### src/rtl/clk_sw_pkg.sv
// rtl/clk_sw_pkg.sv - shared types and constants for the clock-switch sequencer
package clk_sw_pkg;

    typedef enum logic [2:0] {
        IDLE,
        GATE_OFF,
        LOCK_WAIT,
        MUX_SW,
        UNGATE,
        DONE,
        ERR
    } state_t;

    localparam logic SRC_PLL = 1'b0;
    localparam logic SRC_EXT = 1'b1;

    // wide enough for the largest lock timeout
    localparam int CNT_W = 10;

    function automatic logic [CNT_W-1:0] wait_load(input int cycles);
        return CNT_W'(cycles);
    endfunction

endpackage

### src/rtl/clk_sw_wait_cnt.sv
// rtl/clk_sw_wait_cnt.sv - loadable down-counter shared by the wait and timeout phases
module clk_sw_wait_cnt
    import clk_sw_pkg::*;
(
    input  logic             clk,
    input  logic             rst,
    input  logic             load,
    input  logic             dec,
    input  logic [CNT_W-1:0] load_value,
    output logic [CNT_W-1:0] value,
    output logic             expire
);

    always_ff @(posedge clk) begin
        if (rst) begin
            value <= '0;
        end else if (load) begin
            value <= load_value;
        end else if (dec) begin
            value <= value - CNT_W'(1);
        end
    end

    // a load of N expires on the Nth edge after the load
    assign expire = (value <= CNT_W'(1));

endmodule

### src/rtl/clk_switch_seq.sv
// rtl/clk_switch_seq.sv - glitch-safe clock source switch sequencer (optional CLK_SW_LOCK_TIMEOUT_EN)
module clk_switch_seq
    import clk_sw_pkg::*;
#(
    parameter int GATE_WAIT    = 4,
    parameter int MUX_WAIT     = 4,
    parameter int LOCK_TIMEOUT = 1023
) (
    input  logic osc_clk,
    input  logic func_rst,
    input  logic sw_req,
    input  logic sw_sel,
    input  logic pll_lock,
    output logic sw_ready,
    output logic sw_done,
    output logic sw_err,
    output logic pll_cg_en,
    output logic sys_cg_en,
    output logic clkmux_sel
);

    localparam logic [CNT_W-1:0] GATE_LD = wait_load(GATE_WAIT);
    localparam logic [CNT_W-1:0] MUX_LD  = wait_load(MUX_WAIT);
    localparam logic [CNT_W-1:0] LOCK_LD = wait_load(LOCK_TIMEOUT);

    state_t           state, state_d;
    logic             tgt, tgt_d;
    logic             clkmux_d, pll_d, sys_d, done_d;
    logic             cnt_load, cnt_dec, cnt_expire;
    logic [CNT_W-1:0] cnt_ld_val, cnt_value;

`ifdef CLK_SW_LOCK_TIMEOUT_EN
    logic err_q, err_d;
`endif

    clk_sw_wait_cnt u_wait_cnt (
        .clk        (osc_clk),
        .rst        (func_rst),
        .load       (cnt_load),
        .dec        (cnt_dec),
        .load_value (cnt_ld_val),
        .value      (cnt_value),
        .expire     (cnt_expire)
    );

    assign cnt_dec  = (cnt_value != '0);
    assign sw_ready = (state == IDLE);

    always_comb begin
        state_d    = state;
        tgt_d      = tgt;
        clkmux_d   = clkmux_sel;
        pll_d      = pll_cg_en;
        sys_d      = sys_cg_en;
        cnt_load   = 1'b0;
        cnt_ld_val = GATE_LD;
`ifdef CLK_SW_LOCK_TIMEOUT_EN
        err_d      = err_q;
`endif
        case (state)
            IDLE: begin
                if (sw_req) begin
                    tgt_d = sw_sel;
                    if (sw_sel == clkmux_sel) begin
                        state_d = DONE;
                    end else begin
                        state_d  = GATE_OFF;
                        sys_d    = 1'b0;
                        cnt_load = 1'b1;
                        if (sw_sel == SRC_PLL) pll_d = 1'b1;
                    end
                end
            end
            GATE_OFF: begin
                if (cnt_expire) begin
                    cnt_load = 1'b1;
                    if (tgt == SRC_PLL) begin
                        state_d    = LOCK_WAIT;
                        cnt_ld_val = LOCK_LD;
                    end else begin
                        state_d    = MUX_SW;
                        clkmux_d   = tgt;
                        cnt_ld_val = MUX_LD;
                    end
                end
            end
            LOCK_WAIT: begin
                if (pll_lock) begin
                    state_d    = MUX_SW;
                    clkmux_d   = tgt;
                    cnt_load   = 1'b1;
                    cnt_ld_val = MUX_LD;
                end
`ifdef CLK_SW_LOCK_TIMEOUT_EN
                else if (cnt_expire) begin
                    // give up: park the PLL, reopen the gate on the unchanged source
                    state_d = ERR;
                    pll_d   = 1'b0;
                    sys_d   = 1'b1;
                    err_d   = 1'b1;
                end
`endif
            end
            MUX_SW: begin
                if (cnt_expire) begin
                    state_d = UNGATE;
                    sys_d   = 1'b1;
                    if (tgt == SRC_EXT) pll_d = 1'b0;
                end
            end
            UNGATE:  state_d = DONE;
            DONE:    state_d = IDLE;
`ifdef CLK_SW_LOCK_TIMEOUT_EN
            ERR:     state_d = DONE;
`endif
            default: state_d = IDLE;
        endcase
        done_d = (state_d == DONE);
    end

    always_ff @(posedge osc_clk) begin
        if (func_rst) begin
            state      <= IDLE;
            tgt        <= SRC_PLL;
            clkmux_sel <= SRC_PLL;
            pll_cg_en  <= 1'b1;
            sys_cg_en  <= 1'b1;
            sw_done    <= 1'b0;
        end else begin
            state      <= state_d;
            tgt        <= tgt_d;
            clkmux_sel <= clkmux_d;
            pll_cg_en  <= pll_d;
            sys_cg_en  <= sys_d;
            sw_done    <= done_d;
        end
    end

`ifdef CLK_SW_LOCK_TIMEOUT_EN
    always_ff @(posedge osc_clk) begin
        if (func_rst) begin
            err_q <= 1'b0;
        end else begin
            err_q <= err_d;
        end
    end
    assign sw_err = err_q;
`else
    assign sw_err = 1'b0;
`endif

endmodule

### config.mk
export PLATFORM = asap7
export DESIGN_NAME = clk_switch_seq
export DESIGN_NICKNAME = d
export VERILOG_FILES = /design/src/rtl/clk_sw_pkg.sv /design/src/rtl/clk_sw_wait_cnt.sv /design/src/rtl/clk_switch_seq.sv
export SDC_FILE = /design/constraint.sdc
export NUM_CORES = 1
export LEC_CHECK = 0
export ABC_AREA = 1
export BUFFER_PORTS_ARGS = -buffer_cell BUFx2_ASAP7_75t_R
export CAP_MARGIN = 30
export CORE_UTILIZATION = 30
export CORNER = TC
export DETAILED_ROUTE_END_ITERATION = 16
export PLACE_DENSITY = 0.5
export SYNTH_ARGS = -nofsm -noshare
export SYNTH_HDL_FRONTEND = slang
export SYNTH_SLANG_ARGS = --single-unit
### constraint.sdc
# times in ps, capacitances in fF
create_clock -name osc_clk -period 311 [get_ports osc_clk]
set_input_delay 15.55 -clock osc_clk [delete_from_list [all_inputs] [get_ports osc_clk]]
set_output_delay 15.55 -clock osc_clk [all_outputs]
set_load 1 [all_outputs]
Word level (Yosys, flattened, before mapping)
Cells that the tools add are included.

Flip-flop bits (word level): 18. Input port bits: 5. Output and inout port bits: 6.

Add/subtract/negate cells: 1. Order comparisons: 1. Equal/unequal tests: 14. Multiplexer cells: 31. Reduce and logical (&&, ||, !) cells: 9.

Operators by type and width (count): $mux 10 (5); $mux 1 (16); $ne 2x2->1 const B (8); $mux 3 (5); $pmux 3 s5 (1); $le 10x1->1 const B (1); $reduce_bool 10->1 (1); $sub 10x1->10 const B (1); $reduce_and 4->1 (2); $eq 3x2->1 const B (2); $eq 3x3->1 const B (2); $pmux 1 s2 (3); $reduce_and 6->1 (1); $reduce_bool 2->1 (3); $eq 3x1->1 const B (1); $logic_not 3->1 (1); $pmux 1 s3 (1); $reduce_and 2->1 (1); $eq 1x1->1 (1).

Logic depth before layout (Yosys ltp)
Gate-level depths: netlist of run 1.

Depth after elaboration: 5. Mapped depth: 8. Gate-level depth less buffers: 8.

By module
From an unflattened synthesis of run 1, not the netlist that was laid out.

Cells, all modules: 159. Area total of the unflattened synthesis: 19.216 um^2.

By module, submodules not included: clk_sw_wait_cnt (times used 1, cells each 86, area an instance 10.731 um^2, seq. area each 2.916 um^2); clk_switch_seq (times used 1, cells each 73, area an instance 8.486 um^2, seq. area each 2.333 um^2).

Least setup slack after synthesis of run 1
Ideal clock, no wire load.

Kind: register to register. Start: register u_wait_cnt.value[0]. End: register u_wait_cnt.value[0]. Setup time: 8.7 ps. Data arrival time: 263.9 ps. Setup slack: 38.4 ps. Cell stages (with the launch flop): 9. Path buffers: 0. Clock period less this slack: 272.6 ps. Path through: DFFHQNx1 NAND2x2 NOR2x2 NAND3x2 NAND2x2 OAI21x1 NAND2x1 OAI21x1 NOR2x1.

Longest elaborated chain between the ends: 4. Elaborated cells on any way between the ends: 10. Those cells by class: add/sub: 1; order compare: 1; mux: 6; reduce/logical: 2.

Ends and longest elaborated chain: start, declared (RTL line clk_sw_wait_cnt.sv:10) `output logic [CNT_W-1:0] value,`; start signal, assigned (RTL line clk_sw_wait_cnt.sv:18) `value <= load_value;`; start signal, assigned (RTL line clk_sw_wait_cnt.sv:20) `value <= value - CNT_W'(1);`; $le 10x1->1 (RTL line clk_sw_wait_cnt.sv:25) `assign expire = (value <= CNT_W'(1));`; $mux 1 / $mux 10 (equally long branches) (RTL line clk_switch_seq.sv:75) `if (cnt_expire) begin`; $pmux 1 s3 / $mux 10 (equally long branches); $mux 10 / $reduce_bool 2->1 (equally long branches).

Parallel ways exist; a longest one is shown, timed or not. The select of a mux whose other input is x is not followed. A chain may end at the register's enable or synchronous reset.

Worst setup path after layout of run 1
Start: register u_wait_cnt.value[4]. End: register u_wait_cnt.value[0].

Same word-level chain as after synthesis.

==> impl_results.md, run 1 <==
* RSZ-0062 raised after global routing: no
* Post-route DRC at 0
* # rows at 27
* Clock skew at approximately 3.7 ps
* Post-synth top area share at roughly a third
* CTS Buf Count at 3
* Global placement routability congestion at 0.517
* Number of global-route vias before repair at 1095
* Via count at 1042
* Die extent in y at 9.45 um
* Worst setup EP type: register
* Slew Viols, Final at 0
* Setup-failing EPs final at 0
* Vias per inst at ~5.2
* Crit Path Max Fanout at 8
* Setup CP Type: register to register
* ANT nets after route at 0
* Synth top area cells: DFFHQNx1 (32%), AOI21x1 (11%), NOR2x1 (8.9%)
* Initial cell density of the core at between 30 and 40%
* Starting DRT DRC Count at 14
* Port buffer count at 9
* Final hold vios at 0
* Sequential area share after synthesis at 31.6%
* Min Tclk post-route at about 290 ps
* CTS root buf: BUFx2
* Synth cell count leaders: INVx1 (20), DFFHQNx1 (18), NOR2x1 (17), AOI21x1 (15), NAND2x1 (13)
* Layout area overhead at 14.6%
* CTS tree: done
* Setup TNS at 0 ps
* Core ar. at 53.9 um2
* GRT Total Usage at 4.07%
* Largest net degree at the start of global routing at 11
* Post-DP HPWL at 208 um
* Minimum hold slack at 3.02 ps
* Crit start category: register
* Relative slew margins at 65.7%
* Maxcap violations at 0
* IO Pins at 11
* Die W at ~9.4 um
* Status: complete, no violations
* Synthesized area at 16.6 um2
* CP Data Arrival Time at 332 ps
* Worst endpoint required time at 355 ps
* Number of H-tree levels at 1
* Maximum clock path buffer count at 2
* Asr flop ratio synth at 0%
* Yosys top cell by area: DFFHQNx1
* Die Area at 89.2 um2
* Total wire length at 261 um
* Final period util at 92.7%
* CTS Hold Bufs at 1
* Min-Delay Path Class: primary input to register
* Post-synth net total at 142
* Syn Inst Count at 137
* Worst-skew pair later-pin latency at between 40 and 50 ps
* Non-Filler Instances at 202
* Placed cell count at 197
* Grt total ovfl at 0
* First-pass GRT wire length at 457 um
* Worst-path clk slew at 34 ps
* Post-CTS Setup Bufs at 0
* DR WL/cell at 1.29 um
* Sink Count at 18
* Fmax at 3470 MHz
* Worst-Margin Slew at approximately 110 ps
* Flops & latches, synth at 18
* Layout cell share with drive strength beyond 1 at between 20% and 30%
* Quantity of gates resized following cts at 0
* Nets at 154
* Post-synthesis average cell area at 0.121 um2
* Synth cell types at 22
* Most common cell in the netlist: INVx1
* Top_reg_cell synth: DFFHQNx1
* Antenna cells at 0
* YS warnings at 1
* DR pass1 iterations at 3
registers in the layout, indices dropped and copies added (netlist names):
name	cells
pll_cg_en	1
state	3
clkmux_sel	1
tgt	1
sys_cg_en	1
sw_done	1
u_wait_cnt.value	10
cells by family (layout without fill, tap and decap cells):
kind of cell    Yosys count  count (layout)  synth area share, %
compound gates           33              33                 21.8
buf+inv                  24              35                 7.01
other cells               1               1                0.263
flops                    18              18                 31.6
xor+xnor                  7               7                 6.75
simple gates             54              54                 32.6
cell type report:
type                       instances  area [um2]
inverter                          20       0.875
multi-input combinational         94        10.2
tap                               54        1.57
clock buffer                       4       0.335
timing repair buffer              11       0.816
tie                                1      0.0437
fill                             271        34.9
sequential                        18        5.25
cells in the final DEF, fill, tap and decap left out, types with 2 or more instances in the layout:
cell type / netlist / layout
AND2x2: 5 / 5
AND3x1: 7 / 7
AO21x1: 5 / 5
AOI21x1: 15 / 15
BUFx2: 4 / 13
DFFHQNx1: 18 / 18
INVx1: 20 / 20
NAND2x1: 13 / 13
NAND2x2: 4 / 4
NAND3x1: 2 / 2
NOR2x1: 17 / 17
NOR2x2: 2 / 2
OA21x2: 5 / 5
OAI21x1: 6 / 6
OR3x1: 2 / 2
XNOR2x2: 5 / 5
XOR2x2: 2 / 2
worst paths after layout:
path | slack, ps | startpoint | cells past startpoint | end
worst min register to register | 60 | sys_cg_en$_SDFFE_PP1P_ | 3 | sys_cg_en$_SDFFE_PP1P_
worst max-delay path | 23 | u_wait_cnt.value[4]$_SDFFE_PP0P_ | 8 | u_wait_cnt.value[0]$_SDFFE_PP0P_
worst max register to register | 23 | u_wait_cnt.value[4]$_SDFFE_PP0P_ | 8 | u_wait_cnt.value[0]$_SDFFE_PP0P_
worst min-delay path | 3 | sw_req | 3 | tgt$_SDFFE_PP0P_
routing by layer:
layer | vias up | track usage [%] | wire length [um] | share of wire, %
M1 | 453 | - | - | -
M2 | 558 | 7.99 | 107 | 41
M3 | 24 | 8.74 | 134 | 51
M4 | 7 | 1.76 | 12 | 4.6
M5 | 0 | 1.16 | 6 | 2.3
M6 | 0 | 0 | 0 | 0
M7 | - | 0 | 0 | 0
critical path, cell delays in order, from the launching register on:
cell	delay, ps
DFFHQNx1	77
NAND2x2	26
NOR2x2	20
NAND3x1	29
NAND2x2	23
OAI21x1	26
NAND2x1	14
OAI21x1	47
NOR2x1	20
metrics by stage:
step | utilization (%) | instance area [um2] | worst slack (ps)
final | 35.4 | 19.1 | 22.7
after global routing | 35.4 | 19.1 | 8.69
after global placement | 34.6 | 18.7 | 26.7
after floorplan | - | 16.6 | 38.4
after detailed placement | 34.6 | 18.7 | 24.5
after CTS | 35.4 | 19.1 | 20.6
Power of run 1 is left out: the tool's default activity adds up to more than one toggle a clock period on the data nets, which glitch-free logic cannot reach.
==> run 2, diff against run 1 <==
- CELL_PAD_IN_SITES_DETAIL_PLACEMENT: not set -> 0
- CELL_PAD_IN_SITES_GLOBAL_PLACEMENT: not set -> 2
- CORE_ASPECT_RATIO: not set -> 0.7
- PLACE_DENSITY: 0.5 -> 0.65
==> run 2 against run 1 <==
  * Sequential share of layout area up 0.30 points
  * Non-clock buffer count up 1
  * Worst hold slack better by 1.7 ps
  * Sequential cell count unchanged
  * Maximum frequency down 0.73%
  * Clock-buffer cell count unchanged
  * Die area up 0.54%
==> impl_results.md, run 2 (synthesis results as in run 1) <==
* Worst-path clk slew at around 33 ps
* Min Tclk post-route at 290 ps
* Most frequent cells in the layout: INVx1 (20), DFFHQNx1 (18), NOR2x1 (17), AOI21x1 (15)
* Post-DP HPWL at roughly 210 um
* Hold Path End: u_wait_cnt.value[9]$_SDFFE_PP0P_
* Worst-skew pair later-pin latency at 46 ps
* Setup TNS at 0 ps
* Number of flip-flops in the largest register at 10
* Relative slew margins at 65.2%
* Slew Viols, Final at 0
* # rows at 22
* FILL cells at approximately 260
* First-pass GRT wire length at 439 um
* Clock skew at 3.50 ps
* Non-Filler Instances at 193
* Final period util at 93.4%
* CTS tree: done
* Port buffer count at 9
* Post-route DRC at 0
* Fmax at ~3400 MHz
* IO Pins at 11
* Layout area overhead at 13.4%
* Via count at roughly 1.0k
* Worst setup EP type: register
* Maxcap violations at 0
* Commonest non-fill, non-tap cell in the layout: INVx1
* Placement Setup Slack at about 27 ps
* Worst endpoint required time at about 340 ps
* CTS Hold Bufs at 1
* Reg2reg start: state[0]$_SDFF_PP0_
* Layout cell share with drive strength beyond 1 at 28.2%
* Worst-Margin Slew at 111 ps
* Die extent in y at 8.23 um
* Min-Delay Path Class: primary input to register
* FF+latch area at 5.25 um2
* Initial cell density of the core at 31.6%
* Quantity of gates resized following cts at 0
* Top Registers: u_wait_cnt.value (10), state (3)
* Crit Path Max Fanout at 8
* Starting DRT DRC Count at 21
* Die W at 10.9 um
* R2r setup slk at 21 ps
* Post-CTS Setup Bufs at 0
* Total wire length at roughly 270 um
* GRT Total Usage at 3.91%
* DR WL/cell at 1.38 um
* Number of global-route vias before repair at 960
* Top reg by flops: u_wait_cnt.value
* Antenna cells at 0
* Placed cell count at roughly 190
* Nets at 155
* Crit start category: register
* Status: complete, no violations
* Global placement routability congestion at 0.477
* CP Data Arrival Time at 323 ps
* RSZ-0062 raised after global routing: no
* CTS Buf Count at 3
* Setup CP Type: register to register
* Setup-failing EPs final at 0
* DR pass1 iterations at 2
* Final hold vios at 0
* Grt total ovfl at 0
* Reg2Reg Capture Point: u_wait_cnt.value[0]$_SDFFE_PP0P_
* Fin worst setup slack at 20.6 ps
* Core ar. at 52.6 um2
* Sink Count at 18
* Maximum clock path buffer count at 2
* Vias per inst at 5.44
* WHS Path Cells at 3
* R2R depth at 8
* Largest net degree at the start of global routing at 11
* Hold wc startpoint: func_rst
* Number of H-tree levels at 1
* CTS root buf: BUFx2
* Die Area at 89.7 um2
* ANT nets after route at 0
* Footprint of the multi-input gates at 10.2 um2
## run 2: critical path, cell delays in order (launching register included)
cell      delay [ps]
DFFHQNx1          70
INVx1             20
AND3x1            38
INVx1             22
NAND2x1           26
OAI21x1           24
NAND2x1           18
OAI21x1           37
NOR2x1            19
## run 2: routing by layer
layer | vias up | GRT usage [%] | wire, um
M4 | 5 | 1.81 | 18
M7 | - | 0 | 0
M1 | 455 | - | -
M3 | 32 | 6.26 | 104
M6 | 0 | 0 | 0
M2 | 557 | 9.81 | 136
M5 | 0 | 1.39 | 7
## run 2: area by class of cell
type,count,share of cell area [%]
Timing Repair Buffer,12,4.79
Clock buffer,4,1.78
Sequential cell,18,27.8
Tie cell,1,0.232
Tap cell,44,6.80
Inverter,20,4.64
Multi-Input combinational cell,94,53.9
## run 2: worst max-delay path by stage
stage                                             to                        startpoint  slack (ps)
floorplan           u_wait_cnt.value[0]$_SDFFE_PP0P_  u_wait_cnt.value[0]$_SDFFE_PP0P_          38
global placement    u_wait_cnt.value[7]$_SDFFE_PP0P_               state[0]$_SDFF_PP0_          23
detailed placement  u_wait_cnt.value[7]$_SDFFE_PP0P_               state[0]$_SDFF_PP0_          27
CTS                 u_wait_cnt.value[0]$_SDFFE_PP0P_               state[0]$_SDFF_PP0_          23
global route        u_wait_cnt.value[7]$_SDFFE_PP0P_               state[0]$_SDFF_PP0_           8
finish              u_wait_cnt.value[0]$_SDFFE_PP0P_               state[0]$_SDFF_PP0_          21
## run 2: through the flow
step | hold slack (ps) | area, um2 | util, %
after CTS | 3.39 | 18.9 | 35.9
after detailed placement | 44.7 | 18.5 | 35.1
final | 4.69 | 18.9 | 35.9
after global placement | 45.5 | 18.5 | 35.1
after global routing | 1.17 | 18.9 | 35.9
after floorplan | 37.7 | 16.6 | -
Power of run 2 is left out for the same reason.
